<file path="src/rtl/alu_cmd_pkg.sv">
// Shared opcode constants, FSM state encoding and default widths for the ALU command sequencer.
package alu_cmd_pkg;

  localparam int unsigned DW_DEF      = 8;
  localparam int unsigned OW_DEF      = 4;
  localparam int unsigned AW_DEF      = 3;
  localparam int unsigned ALU_LAT_DEF = 1;

  localparam logic [3:0] OPC_LDI  = 4'h0;
  localparam logic [3:0] OPC_ZERO = 4'h1;
  localparam logic [3:0] OPC_ADD  = 4'h2;
  localparam logic [3:0] OPC_SUB  = 4'h3;
  localparam logic [3:0] OPC_XOR  = 4'h4;
  localparam logic [3:0] OPC_AND  = 4'h5;
  localparam logic [3:0] OPC_OR   = 4'h6;
  localparam logic [3:0] OPC_LAND = 4'h7;
  localparam logic [3:0] OPC_LOR  = 4'h8;
  localparam logic [3:0] OPC_INC  = 4'h9;
  localparam logic [3:0] OPC_DEC  = 4'hA;
  localparam logic [3:0] OPC_SHL  = 4'hB;
  localparam logic [3:0] OPC_SHR  = 4'hC;
  localparam logic [3:0] OPC_LNOT = 4'hD;
  localparam logic [3:0] OPC_NOT  = 4'hE;
  localparam logic [3:0] OPC_DBL  = 4'hF;

  typedef enum logic [1:0] {
    ST_IDLE = 2'd0,
    ST_EXEC = 2'd1,
    ST_RESP = 2'd2
  } state_t;

endpackage

</file>
<file path="src/rtl/alu_cmd_regfile.sv">
// Operand register file: 2**AW x DW, two async read ports, one sync write port, async active-low clear.
module alu_cmd_regfile
  import alu_cmd_pkg::*;
#(
  parameter int unsigned DW = DW_DEF,
  parameter int unsigned AW = AW_DEF
) (
  input  logic          i_clk,
  input  logic          i_rst_n,
  input  logic          i_we,
  input  logic [AW-1:0] i_waddr,
  input  logic [DW-1:0] i_wdata,
  input  logic [AW-1:0] i_raddr_a,
  input  logic [AW-1:0] i_raddr_b,
  output logic [DW-1:0] o_rdata_a,
  output logic [DW-1:0] o_rdata_b
);

  logic [DW-1:0] r_mem [2**AW];

  always_ff @(posedge i_clk or negedge i_rst_n) begin
    if (!i_rst_n) begin
      for (int unsigned i = 0; i < 2**AW; i++) r_mem[i] <= '0;
    end else if (i_we) begin
      r_mem[i_waddr] <= i_wdata;
    end
  end

  assign o_rdata_a = r_mem[i_raddr_a];
  assign o_rdata_b = r_mem[i_raddr_b];

endmodule

</file>
<file path="src/rtl/alu_cmd_sequencer.sv">
// Issues commands to an ALU of fixed latency and returns write-back results on a valid/ready port.
// Optional RES_ZF/RES_NF result flags are enabled by defining ALU_CMD_SEQUENCER_FLAGS_EN.
module alu_cmd_sequencer
  import alu_cmd_pkg::*;
#(
  parameter int unsigned DW      = DW_DEF,
  parameter int unsigned OW      = OW_DEF,
  parameter int unsigned AW      = AW_DEF,
  parameter int unsigned ALU_LAT = ALU_LAT_DEF
) (
  input  logic          CLK,
  input  logic          RST,
  input  logic          CMD_VALID,
  output logic          CMD_READY,
  input  logic [OW-1:0] CMD_OPC,
  input  logic [AW-1:0] CMD_DST,
  input  logic [AW-1:0] CMD_SRA,
  input  logic [AW-1:0] CMD_SRB,
  input  logic [DW-1:0] CMD_IMM,
  output logic          RES_VALID,
  input  logic          RES_READY,
  output logic [AW-1:0] RES_DST,
  output logic [DW-1:0] RES_DATA,
  output logic          ALU_ENA,
  output logic [OW-1:0] ALU_OPT,
  output logic [DW-1:0] ALU_RGA,
  output logic [DW-1:0] ALU_RGB,
  input  logic [DW-1:0] ALU_RGZ,
  output logic          BUSY
`ifdef ALU_CMD_SEQUENCER_FLAGS_EN
  ,
  output logic          RES_ZF,
  output logic          RES_NF
`endif
);

  localparam int unsigned CW = (ALU_LAT < 1) ? 1 : $clog2(ALU_LAT + 1);

  state_t        r_state, w_state_nxt;
  logic          r_rdy_en;
  logic [CW-1:0] r_cnt;
  logic [OW-1:0] r_opt;
  logic [AW-1:0] r_dst;
  logic [DW-1:0] r_rga, r_rgb;
  logic          r_res_valid;
  logic [AW-1:0] r_res_dst;
  logic [DW-1:0] r_res_data;
  logic          w_accept, w_ldi, w_we;
  logic [AW-1:0] w_waddr;
  logic [DW-1:0] w_wdata, w_rd_a, w_rd_b;

  alu_cmd_regfile #(.DW(DW), .AW(AW)) u_regfile (
    .i_clk     (CLK),
    .i_rst_n   (RST),
    .i_we      (w_we),
    .i_waddr   (w_waddr),
    .i_wdata   (w_wdata),
    .i_raddr_a (CMD_SRA),
    .i_raddr_b (CMD_SRB),
    .o_rdata_a (w_rd_a),
    .o_rdata_b (w_rd_b)
  );

  // r_rdy_en keeps CMD_READY low until the first edge after reset release.
  assign CMD_READY = (r_state == ST_IDLE) && r_rdy_en;
  assign ALU_ENA   = (r_state == ST_EXEC);
  assign ALU_OPT   = ALU_ENA ? r_opt : '0;
  assign ALU_RGA   = r_rga;
  assign ALU_RGB   = r_rgb;
  assign BUSY      = (r_state != ST_IDLE);
  assign RES_VALID = r_res_valid;
  assign RES_DST   = r_res_dst;
  assign RES_DATA  = r_res_data;
  assign w_ldi     = (CMD_OPC == OW'(OPC_LDI));

  always_comb begin
    w_state_nxt = r_state;
    w_accept    = 1'b0;
    w_we        = 1'b0;
    w_waddr     = CMD_DST;
    w_wdata     = CMD_IMM;
    case (r_state)
      ST_IDLE: begin
        if (CMD_VALID && CMD_READY) begin
          w_accept = 1'b1;
          if (w_ldi) begin
            w_we        = 1'b1;
            w_state_nxt = ST_RESP;
          end else begin
            w_state_nxt = ST_EXEC;
          end
        end
      end
      ST_EXEC: begin
        if (r_cnt == '0) begin
          w_we        = 1'b1;
          w_waddr     = r_dst;
          w_wdata     = ALU_RGZ;
          w_state_nxt = ST_RESP;
        end
      end
      ST_RESP: begin
        if (RES_READY) w_state_nxt = ST_IDLE;
      end
      default: w_state_nxt = ST_IDLE;
    endcase
  end

  always_ff @(posedge CLK or negedge RST) begin
    if (!RST) r_state <= ST_IDLE;
    else      r_state <= w_state_nxt;
  end

  always_ff @(posedge CLK or negedge RST) begin
    if (!RST) begin
      r_rdy_en    <= 1'b0;
      r_cnt       <= '0;
      r_opt       <= '0;
      r_dst       <= '0;
      r_rga       <= '0;
      r_rgb       <= '0;
      r_res_valid <= 1'b0;
      r_res_dst   <= '0;
      r_res_data  <= '0;
    end else begin
      r_rdy_en <= 1'b1;
      if (w_accept) begin
        r_opt <= CMD_OPC;
        r_dst <= CMD_DST;
        r_rga <= w_rd_a;
        r_rgb <= w_rd_b;
        r_cnt <= CW'(ALU_LAT);
      end else if (r_state == ST_EXEC && r_cnt != '0) begin
        r_cnt <= r_cnt - CW'(1);
      end
      if (w_we) begin
        r_res_valid <= 1'b1;
        r_res_dst   <= w_waddr;
        r_res_data  <= w_wdata;
      end else if (r_state == ST_RESP && RES_READY) begin
        r_res_valid <= 1'b0;
      end
    end
  end

`ifdef ALU_CMD_SEQUENCER_FLAGS_EN
  logic r_zf, r_nf;

  always_ff @(posedge CLK or negedge RST) begin
    if (!RST) begin
      r_zf <= 1'b0;
      r_nf <= 1'b0;
    end else if (w_we) begin
      r_zf <= (w_wdata == '0);
      r_nf <= w_wdata[DW-1];
    end
  end

  assign RES_ZF = r_zf;
  assign RES_NF = r_nf;
`endif

endmodule

</file>
<file path="config.mk">
export PLATFORM = asap7
export DESIGN_NAME = alu_cmd_sequencer
export DESIGN_NICKNAME = d
export VERILOG_FILES = /design/src/rtl/alu_cmd_pkg.sv /design/src/rtl/alu_cmd_regfile.sv /design/src/rtl/alu_cmd_sequencer.sv
export SDC_FILE = /design/constraint.sdc
export NUM_CORES = 1
export LEC_CHECK = 0
export ABC_AREA = 1
export BUFFER_PORTS_ARGS = -buffer_cell BUFx3_ASAP7_75t_R
export CELL_PAD_IN_SITES_DETAIL_PLACEMENT = 1
export CELL_PAD_IN_SITES_GLOBAL_PLACEMENT = 2
export CORE_AREA = 1 1 17.4 17.6
export CORNER = BC
export CTS_CLUSTER_DIAMETER = 5
export DETAILED_ROUTE_END_ITERATION = 8
export DIE_AREA = 0 0 18.4 18.6
export PLACE_DENSITY_LB_ADDON = 0.1
export SYNTH_ARGS = -nofsm -noshare
export SYNTH_HDL_FRONTEND = slang
export SYNTH_SLANG_ARGS = --single-unit
</file>
<file path="constraint.sdc">
# times in ps, capacitances in fF
create_clock -name CLK -period 319 [get_ports CLK]
set_clock_uncertainty 10 [all_clocks]
set_input_delay 47.85 -clock CLK [delete_from_list [all_inputs] [get_ports CLK]]
set_output_delay 47.85 -clock CLK [all_outputs]
set_load 1 [all_outputs]
</file>
* After elaboration in Yosys (flattened, before gate mapping)
Cells that the tools add are included.
Word-level totals: flip-flop bits (word level) 103, latch bits 0, RAM bits 0, ROM bits 0, output and inout bits 35, memories kept 0
Operators by class: $add $sub $neg 1, multiply operators 0, divide/modulo/power cells 0, magnitude comparators 4, equality and inequality tests 5, shift operators 0, multiplexer cells 29, bitwise operators 3, reductions and logical operators 11
Operators with widths (count):
- 64-bit bitwise mux | 1
- 8-bit two-way mux | 7
- 8-bit binary-select mux with 3-bit select | 2
- 8-bit demux with 3-bit select | 1
- 4-bit greater-or-equal comparator (second input constant) | 3
- 3-bit NOT with 4-bit output | 3
- 1-bit two-way mux | 9
- 2-bit two-way mux | 4
- 3-bit two-way mux | 2
- 2-bit one-hot mux with 3 select lines | 1
- 2-bit nonzero test | 3
- 1-bit logical AND | 5
- 4-bit zero test | 1
- 4-bit by 1-bit less-than comparator with 1-bit output (second input constant) | 1
- 4-bit two-way mux | 1
- 2-bit inequality test (second input constant) | 2
- 3-bit AND reduction | 1
- 2-bit by 1-bit equality test with 1-bit output (second input constant) | 1
- 2-bit equality test (second input constant) | 1
- 2-bit zero test | 1
- 2-bit by 1-bit inequality test with 1-bit output (second input constant) | 1
- 1-bit one-hot mux with 2 select lines | 1
- 1-bit subtractor (second input constant) | 1

* Longest topological paths before layout
Gate-level depths: netlist of the first run.
word-level depth 8, mapped depth 9, gate-level depth less buffers 7

* Cells and area by module
A second synthesis of the first run with hierarchy kept.
Unflattened totals: cell total of the unflattened synthesis 770, area, all modules 100.675 um^2
By module, submodules not included:
- alu_cmd_regfile | instances 1, cells each 540, area each 67.564 um^2, seq. area each 24.261 um^2
- alu_cmd_sequencer | instances 1, cells each 230, area each 33.111 um^2, seq. area each 14.784 um^2

* Worst setup path after synthesis of the first run
OpenSTA, ideal clock, no wires.
path kind reg-to-reg, start point register r_state[0], end point register u_regfile.r_mem[32] in the netlist's numbering, library setup time 15.0 ps, arrival 227.7 ps, data required time 294.0 ps, path slack 66.3 ps, cell stages (with the launch flop) 10, buffers on the path 2, path through DFFASRHQNx1 INVx1 NAND2x1 BUFx6f OAI21x1 NAND2x1 NAND2x2 BUFx2 OAI21x1 NAND2x2
Between the ends: longest elaborated chain between the ends 8, elaborated cells on any way between the ends 15, those cells by class order compare (2); eq/ne (1); mux (7); bitwise (1); reduce/logical (4)
RTL lines:
- from (decl) | line alu_cmd_sequencer.sv:39 | state_t r_state, w_state_nxt;
- from (signal assigned) | line alu_cmd_sequencer.sv:111 | else r_state <= w_state_nxt;
- 2-bit by 1-bit equality test with 1-bit output | line alu_cmd_sequencer.sv:82 | case (r_state)
- 3-bit two-way mux | line alu_cmd_sequencer.sv:82
- 3-bit NOT with 4-bit output (implied by the code) | line alu_cmd_regfile.sv:25 | r_mem[i_waddr] <= i_wdata;
- 4-bit greater-or-equal comparator (implied by the code) or 4-bit by 1-bit less-than comparator with 1-bit output (tied branches) | line alu_cmd_regfile.sv:25
- 1-bit logical AND (implied by the code) | line alu_cmd_regfile.sv:25
- 8-bit two-way mux (implied by the code) | line alu_cmd_regfile.sv:25
- 8-bit demux with 3-bit select | line alu_cmd_regfile.sv:25
- 64-bit bitwise mux | line alu_cmd_regfile.sv:25
- to (signal, indexed assignment) | line alu_cmd_regfile.sv:25
- to (decl) | line alu_cmd_regfile.sv:19 | logic [DW-1:0] r_mem [2**AW];
Several ways; a longest one is shown, not always the timed one. A chain may end at the register's enable or synchronous reset.

* Final worst setup path of the first run
start point register r_state[1], end point register u_regfile.r_mem[50] in the netlist's numbering
Same word-level chain as after synthesis.

==> flow_summary_export.csv, run 1 <==
group,metric,value,unit
status,status,"completed",
sta,finalSetupViolCount,0,
clock_network,cts_tree,"built",
logic_synthesis,yosys_warnings,1,
final_layout,fin_cells,1074,
placed_design,gp_congestion,0.5480,
power_and_ir_drop,ir_worst_vdd,6.344,mV
sta,grt_setup_unrepaired,"false",
clock_network,cts_setup_buffers,0,
clock_network,htree_num_levels,3,
global_route,grt_pass1_wl,3864,um
run,maxCapViolCount,0,
clock_network,clock_latency,52,ps
final_layout,most-common-layout-cells,"AO21x1, INVx1, TIEHIx1",
route,dr.pass1.iters,3,
power_and_ir_drop,seqPwrFrac,34.0,%
setup_path,path_max_fanout,19,
setup_path,timing.rr.start,"r_state[1]",
logic_synthesis,synth-simple-area-share,29.60,%
clock_network,clock-sinks,103,
logic_synthesis,synth_cells,797,
die,die_w,18.40,um
die,core-area,269.5,um2
logic_synthesis,seq_area_frac_synth,36.21,%
power_and_ir_drop,power.switching,1410,uW
power_and_ir_drop,leakage,0.05738,uW
power_and_ir_drop,swShare,48.48,%
clock_network,clock-root-buffer,"BUFx4",
final_layout,multi_input_area,58.63,um2
setup_path,crit_buf_inv,2,
setup_path,r2r_slack,30,ps
final_layout,antenna_cells,0,
sta,relSlewSlack,54.40,%
sta,tightest_slew,145.9,ps
worst_hold_path,min_to,"r_state[1]",
logic_synthesis,synthArstFlopShare,100.0,%
clock_network,clockBufferDepth,2,
sta,fin_ws,29.75,ps
route,drc,0,
setup_path,ff2ff_path_depth,8,
setup_path,end_kind,"register",
logic_synthesis,synthXorXnorAreaFrac,0,%
power_and_ir_drop,p_comb_share,56.0,%
worst_hold_path,hp-start,"RES_READY",
final_layout,stdcell_area,121.1,um2
global_route,grt_max_degree,48,
final_layout,final_common_cell,"AO21x1",
final_layout,drive_above_1_share,21.32,%
sta,layout_min_cycle_time,289.2,ps
setup_path,crit_top_cell,"NAND2x2",
final_layout,regArea,39.05,um2
setup_path,cp_slowest_cell,"DFFASRHQNx1",
route,drtAntennaViolNets,0,
power_and_ir_drop,internal_power,1498,uW
setup_path,cp_slowest_stage_delay,61,ps
sta,hold_viol_final,0,
logic_synthesis,synthFlopType,"DFFASRHQNx1",
placed_design,placed_cell_area,118.6,um2
setup_path,r2r-end,"u_regfile.r_mem[50]",
logic_synthesis,synth_fa_ha_area_share,0,%
placed_design,hpwlAfterDp,1787,um
logic_synthesis,synth-compound-area-share,24.77,%
logic_synthesis,netlist_area,107.8,um2
clock_network,cts_resized,0,
die,rows,61,
setup_path,crit_path_start_kind,"register",
logic_synthesis,ys_types,22,
clock_network,cts_buffers,9,
setup_path,worstPathArrival,318,ps
sta,post-route-period-util,90.67,%
placed_design,port_buffers,67,
route,drtIter0Drc,133,
global_route,grt_pass1_vias,7078,
worst_hold_path,worstHoldPathType,"input port to register",
route,viasPerCell,6.720,
setup_path,required,348,ps
sta,tns,0,ps
final_layout,areaGrowthSynthToFinish,12.32,%
setup_path,crit_type,"register to register",
final_layout,fin_nets,980,
setup_path,crit_chain,"INVx2 -> NOR2x2 -> NAND2x2 -> OAI21x1 -> NAND2x2 -> BUFx6f -> OAI21x1 -> NAND2x2",
global_route,grt.overflow.total,0,
sta,slew_viol_final,0,
logic_synthesis,synth_comb_area_leader,"simple AND/OR/NAND/NOR gates",
power_and_ir_drop,power_frac_clock,10.0,%
clock_network,cts.hold.buffers_added,8,
final_layout,final_util,44.94,%
power_and_ir_drop,power_density,24010,nW/um2
logic_synthesis,synth_seq_cells,103,
worst_hold_path,hold_depth,3,
die,start_util,40.02,%
route,routedWlPerCell,2.292,um
route,via_count,7217,
die,fp.dieH,18.60,um
clock_network,path_clk_slew,25,ps
setup_path,path_delay_family,"simple AND/OR/NAND/NOR gates",
die,ioPinCount,68,
logic_synthesis,syn_avg_cell_area,0.1353,um2
global_route,grt_use_total,8.893,%
die,die-area,342.2,um2
route,routed_wl,2462,um
placed_design,preCtsSetupSlack,36.21,ps
sta,max_freq,3457,MHz
final_layout,fillers,1758,
placed_design,placedCellCount,1050,
==> worst max-delay path by stage <==
stage	startpoint	endpoint	slack, ps	cells past startpoint
3_3_place_gp	r_state[1]	u_regfile.r_mem[54]	43	8
4_1_cts	r_state[1]	u_regfile.r_mem[50]	32	8
3_5_place_dp	r_state[1]	u_regfile.r_mem[50]	36	8
6_report	r_state[1]	u_regfile.r_mem[50]	30	8
5_1_grt	r_state[1]	u_regfile.r_mem[50]	22	8
2_1_floorplan	r_state[0]	u_regfile.r_mem[32]	66	9
==> synth_stat cells (8+ instances only) <==
library cell / number / share of area (%)
BUFx2: 34 / 2.3
BUFx3: 10 / 0.81
AOI21x1: 17 / 1.8
AO21x1: 132 / 11
NOR2x1: 41 / 3.3
OAI21x1: 98 / 11
NAND2x2: 69 / 9.3
NAND2x1: 66 / 5.4
INVx1: 116 / 4.7
OA21x2: 16 / 1.5
DFFASRHQNx1: 103 / 36
NOR2x2: 8 / 1.1
BUFx6f: 10 / 1.4
NAND3x1: 68 / 10
==> metrics by stage <==
step                hold WS [ps]  power (uW)
finish                     2.254        2908
global route              0.9681        3025
CTS                       0.9124        2930
detailed placement         29.08        2643
global placement           29.24        2619
floorplan                  20.95        2386
==> state kept, by name, indices dropped and copies added (netlist names) <==
signal	count
r_opt	4
RES_DST	3
r_dst	3
r_rdy_en	1
r_state	2
RES_VALID	1
ALU_RGB	8
u_regfile.r_mem	64
RES_DATA	8
r_cnt	1
ALU_RGA	8
==> logic make-up (layout without fill, tap and decap cells) <==
group,after synthesis,count (layout)
AOI/OAI and AO/OA,264,264
other,1,104
buffers and inverters,173,225
DFF,103,103
and+or+nand+nor,256,256
==> power groups by stage <==
| stage | clock network, uW | registers [uW] | logic, uW |
|---|---|---|---|
| 2_1_floorplan | 0 | 967 | 1420 |
| 3_3_place_gp | 0 | 1000 | 1620 |
| 3_5_place_dp | 0 | 1010 | 1640 |
| 4_1_cts | 296 | 990 | 1640 |
| 5_1_grt | 309 | 1010 | 1710 |
| 6_report | 292 | 988 | 1630 |
==> layout make-up <==
class	count	area share, %
clock buffers	10	0.9510
clock inverters	6	0.6621
inverters	118	4.286
multi-input cells	520	48.41
flip-flops and latches	103	32.24
well taps	122	2.937
tie cells	104	3.756
repair buffers	91	6.765
==> per-layer routing <==
metal  track usage (%)  vias to the layer above  wire [um]
M1                   -                     2753          -
M7                   0                        -          0
M6                   0                        0          0
M2               20.71                     4195       1044
M5               1.278                        0         28
M3               19.22                      239       1274
M4               1.896                       30        115
==> worst register-to-register path: stages (launching register included) <==
cell and delay [ps]:
DFFASRHQNx1 61, INVx2 16, NOR2x2 20, NAND2x2 44, OAI21x1 35, NAND2x2 32
BUFx6f 25, OAI21x1 21, NAND2x2 12
Note: power is estimated with default switching activity, not from simulation.
==> run 2, diff against run 1 <==
--- a/config.mk
+++ b/config.mk
@@ -9,12 +9,15 @@
 export BUFFER_PORTS_ARGS = -buffer_cell BUFx3_ASAP7_75t_R
 export CELL_PAD_IN_SITES_DETAIL_PLACEMENT = 1
 export CELL_PAD_IN_SITES_GLOBAL_PLACEMENT = 2
-export CORE_AREA = 1 1 17.4 17.6
+export CORE_AREA = 1 1 17 17.2
 export CORNER = BC
 export CTS_CLUSTER_DIAMETER = 5
 export DETAILED_ROUTE_END_ITERATION = 8
-export DIE_AREA = 0 0 18.4 18.6
+export DIE_AREA = 0 0 18 18.2
 export PLACE_DENSITY_LB_ADDON = 0.1
+export REMOVE_ABC_BUFFERS = 1
 export SYNTH_ARGS = -nofsm -noshare
 export SYNTH_HDL_FRONTEND = slang
+export SYNTH_HIERARCHICAL = 1
+export SYNTH_MINIMUM_KEEP_SIZE = 0
 export SYNTH_SLANG_ARGS = --single-unit
==> run 2 against run 1 <==
Critical path type unchanged. Die area fell by 4.3%. Combinational power fell by 17%. Critical path depth fell by 1. Critical endpoint is now u_regfile/r_mem[37]. Maximum frequency rose by 4.4%. Area after synthesis fell by 6.6%. Synthesized cell count fell by 3.4%. Clock-buffer cell count rose by 1.
==> flow_summary_export.csv, run 2 <==
group,metric,value,unit
status,status,"completed",
route,via_count,6765,
clock_network,htree_num_levels,3,
clock_network,clock_latency,53,ps
die,die_w,18,um
placed_design,port_buffers,67,
die,rows,59,
logic_synthesis,synthTopCellsByCount,"NAND2x1, NOR2x1, DFFASRHQNx1",
die,ioPinCount,68,
final_layout,top_register,"u_regfile/r_mem",
logic_synthesis,netlist_area,100.7,um2
clock_network,path_clk_slew,28,ps
logic_synthesis,seq_area_frac_synth,38.78,%
clock_network,clock-sinks,103,
setup_path,end_kind,"register",
setup_path,path_max_fanout,16,
run,maxCapViolCount,0,
logic_synthesis,synth_seq_cells,103,
final_layout,largest_reg_flops,64,
final_layout,stdcell_area,115.0,um2
route,drc,0,
logic_synthesis,synth_cells,770,
setup_path,path_delay_family,"simple AND/OR/NAND/NOR gates",
route,dr.pass1.iters,3,
setup_path,worstPathArrival,305,ps
sta,relSlewSlack,61.12,%
global_route,grt_pass1_vias,6733,
route,drtIter0Drc,129,
worst_hold_path,hp-start,"RES_READY",
sta,max_freq,3608,MHz
logic_synthesis,yosysTopAreaCell,"DFFASRHQNx1",
power_and_ir_drop,leakage,0.05782,uW
setup_path,cp_slowest_stage_delay,62,ps
route,routedWlPerCell,2.083,um
clock_network,cts.hold.buffers_added,10,
sta,slew_viol_final,0,
clock_network,clock-root-buffer,"BUFx4",
logic_synthesis,yosys_warnings,33,
sta,grt_setup_unrepaired,"false",
setup_path,crit_chain,"NOR2x2 -> NAND2x2 -> NAND2x1 -> NAND2x1 -> NOR2x2 -> NAND2x2 -> AO21x2",
sta,hold_ws,3.683,ps
logic_synthesis,synthDominantCellAreaShare,38.78,%
logic_synthesis,synthArstFlopShare,100.0,%
logic_synthesis,ys_types,27,
sta,layout_min_cycle_time,277.2,ps
worst_hold_path,worstHoldPathType,"input port to register",
setup_path,crit_type,"register to register",
route,drtAntennaViolNets,0,
logic_synthesis,synth_area_leaders,"DFFASRHQNx1, NAND2x1, NOR2x1, OAI21x1, NAND2x2",
clock_network,cts_resized,0,
final_layout,most-common-layout-cells,"NAND2x1, NOR2x1, TIEHIx1",
die,die-area,327.6,um2
setup_path,crit_buf_inv,0,
placed_design,gp_congestion,0.5401,
logic_synthesis,synthFlopType,"DFFASRHQNx1",
sta,tns,0,ps
final_layout,drive_above_1_share,25.48,%
power_and_ir_drop,power_density,22290,nW/um2
global_route,grt.overflow.total,0,
sta,tightest_slew,124.4,ps
die,core-area,253.8,um2
global_route,grt_use_total,8.544,%
die,fp.dieH,18.20,um
clock_network,clockBufferDepth,2,
setup_path,critical_path.startpoint,"r_state[0]",
setup_path,timing.rr.start,"r_state[0]",
clock_network,cts_setup_buffers,0,
route,viasPerCell,6.382,
sta,finalSetupViolCount,0,
final_layout,fin_nets,970,
global_route,grt_pass1_wl,3553,um
global_route,grt_max_degree,41,
power_and_ir_drop,ir_worst_vdd,4.506,mV
route,routed_wl,2208,um
placed_design,hpwlAfterDp,1619,um
setup_path,required,347,ps
setup_path,crit_path_start_kind,"register",
sta,hold_viol_final,0,
logic_synthesis,syn_avg_cell_area,0.1307,um2
clock_network,cts_buffers,9,
final_layout,antenna_cells,0,
setup_path,cp_slowest_cell,"DFFASRHQNx1",
sta,post-route-period-util,86.89,%
logic_synthesis,yosysMostFrequentCell,"NAND2x1",
final_layout,final_common_cell,"NAND2x1",
final_layout,areaGrowthSynthToFinish,14.24,%
clock_network,cts_tree,"built",
die,start_util,39.67,%
placed_design,placed_cell_area,111.7,um2
power_and_ir_drop,power,2563,uW
==> run 2: changes by cell type after synthesis, sizes merged, moves of 16 or more <==
cell	change
OAI21	-31
AO21	-60
NAND3	-57
AOI21	+16
NOR2	+63
AND2	+34
OR2	+16
==> run 2: worst register-to-register path, delay by kind of cell, from the launching register on <==
kind | cells | stage delay, ps
simple gates | 6 | 157
flops | 1 | 61
compound gates | 1 | 35
==> run 2: per-stage QoR <==
step                utilization [%]  setup slack, ps  cells
finish                        45.32            41.83   1060
global route                  45.32            33.83   1060
CTS                           45.29            44.59   1059
detailed placement            44.01            49.51   1033
global placement              44.01            54.47   1033
floorplan                         -           -47.77    832
==> run 2: kinds of logic (layout without fill, tap and decap cells) <==
logic type / count (synthesis) / after routing / synth area share (%)
simple gates: 329 / 329 / 32.18
compound gates: 189 / 189 / 19.81
buf+inv: 147 / 217 / 9.138
flops: 103 / 103 / 38.78
other cells: 2 / 104 / 0.08689
==> run 2: final timing paths <==
| path | endpoint | slack [ps] | cells past startpoint |
|---|---|---|---|
| worst max-delay path | u_regfile/r_mem[37] | 42 | 7 |
| worst min-delay path | r_state[1] | 4 | 3 |
| worst max register to register | u_regfile/r_mem[37] | 42 | 7 |
| worst min register to register | RES_VALID | 29 | 1 |
| max in group asynchronous | u_regfile/r_mem[14] | 205 | 4 |
| min in group asynchronous | u_regfile/r_mem[8] | 11 | 3 |
==> run 2: layer usage <==
metal | GRT usage (%) | routed length, um | vias to the layer above
M1 | - | - | 2603
M2 | 20.31 | 959 | 3924
M3 | 17.80 | 1107 | 213
M4 | 1.770 | 110 | 25
M5 | 1.663 | 30 | 0
M6 | 0 | 0 | 0
M7 | 0 | 0 | -
==> run 2: final cells by class <==
cell class | instances | area (um2)
fillers | 1705 | 138.8
flip-flops and latches | 103 | 39.05
clock buffers | 11 | 1.327
tie cells | 104 | 4.549
repair buffers | 94 | 8.238
well taps | 118 | 3.441
clock inverters | 5 | 1.196
inverters | 107 | 4.870
multi-input cells | 518 | 52.34
==> run 2: where the power goes <==
part | total [uW] | switching (uW) | internal [uW]
Clock | 311 | 192 | 119
Combinational | 1350 | 773 | 575
Sequential | 905 | 132 | 773
Total | 2560 | 1100 | 1470
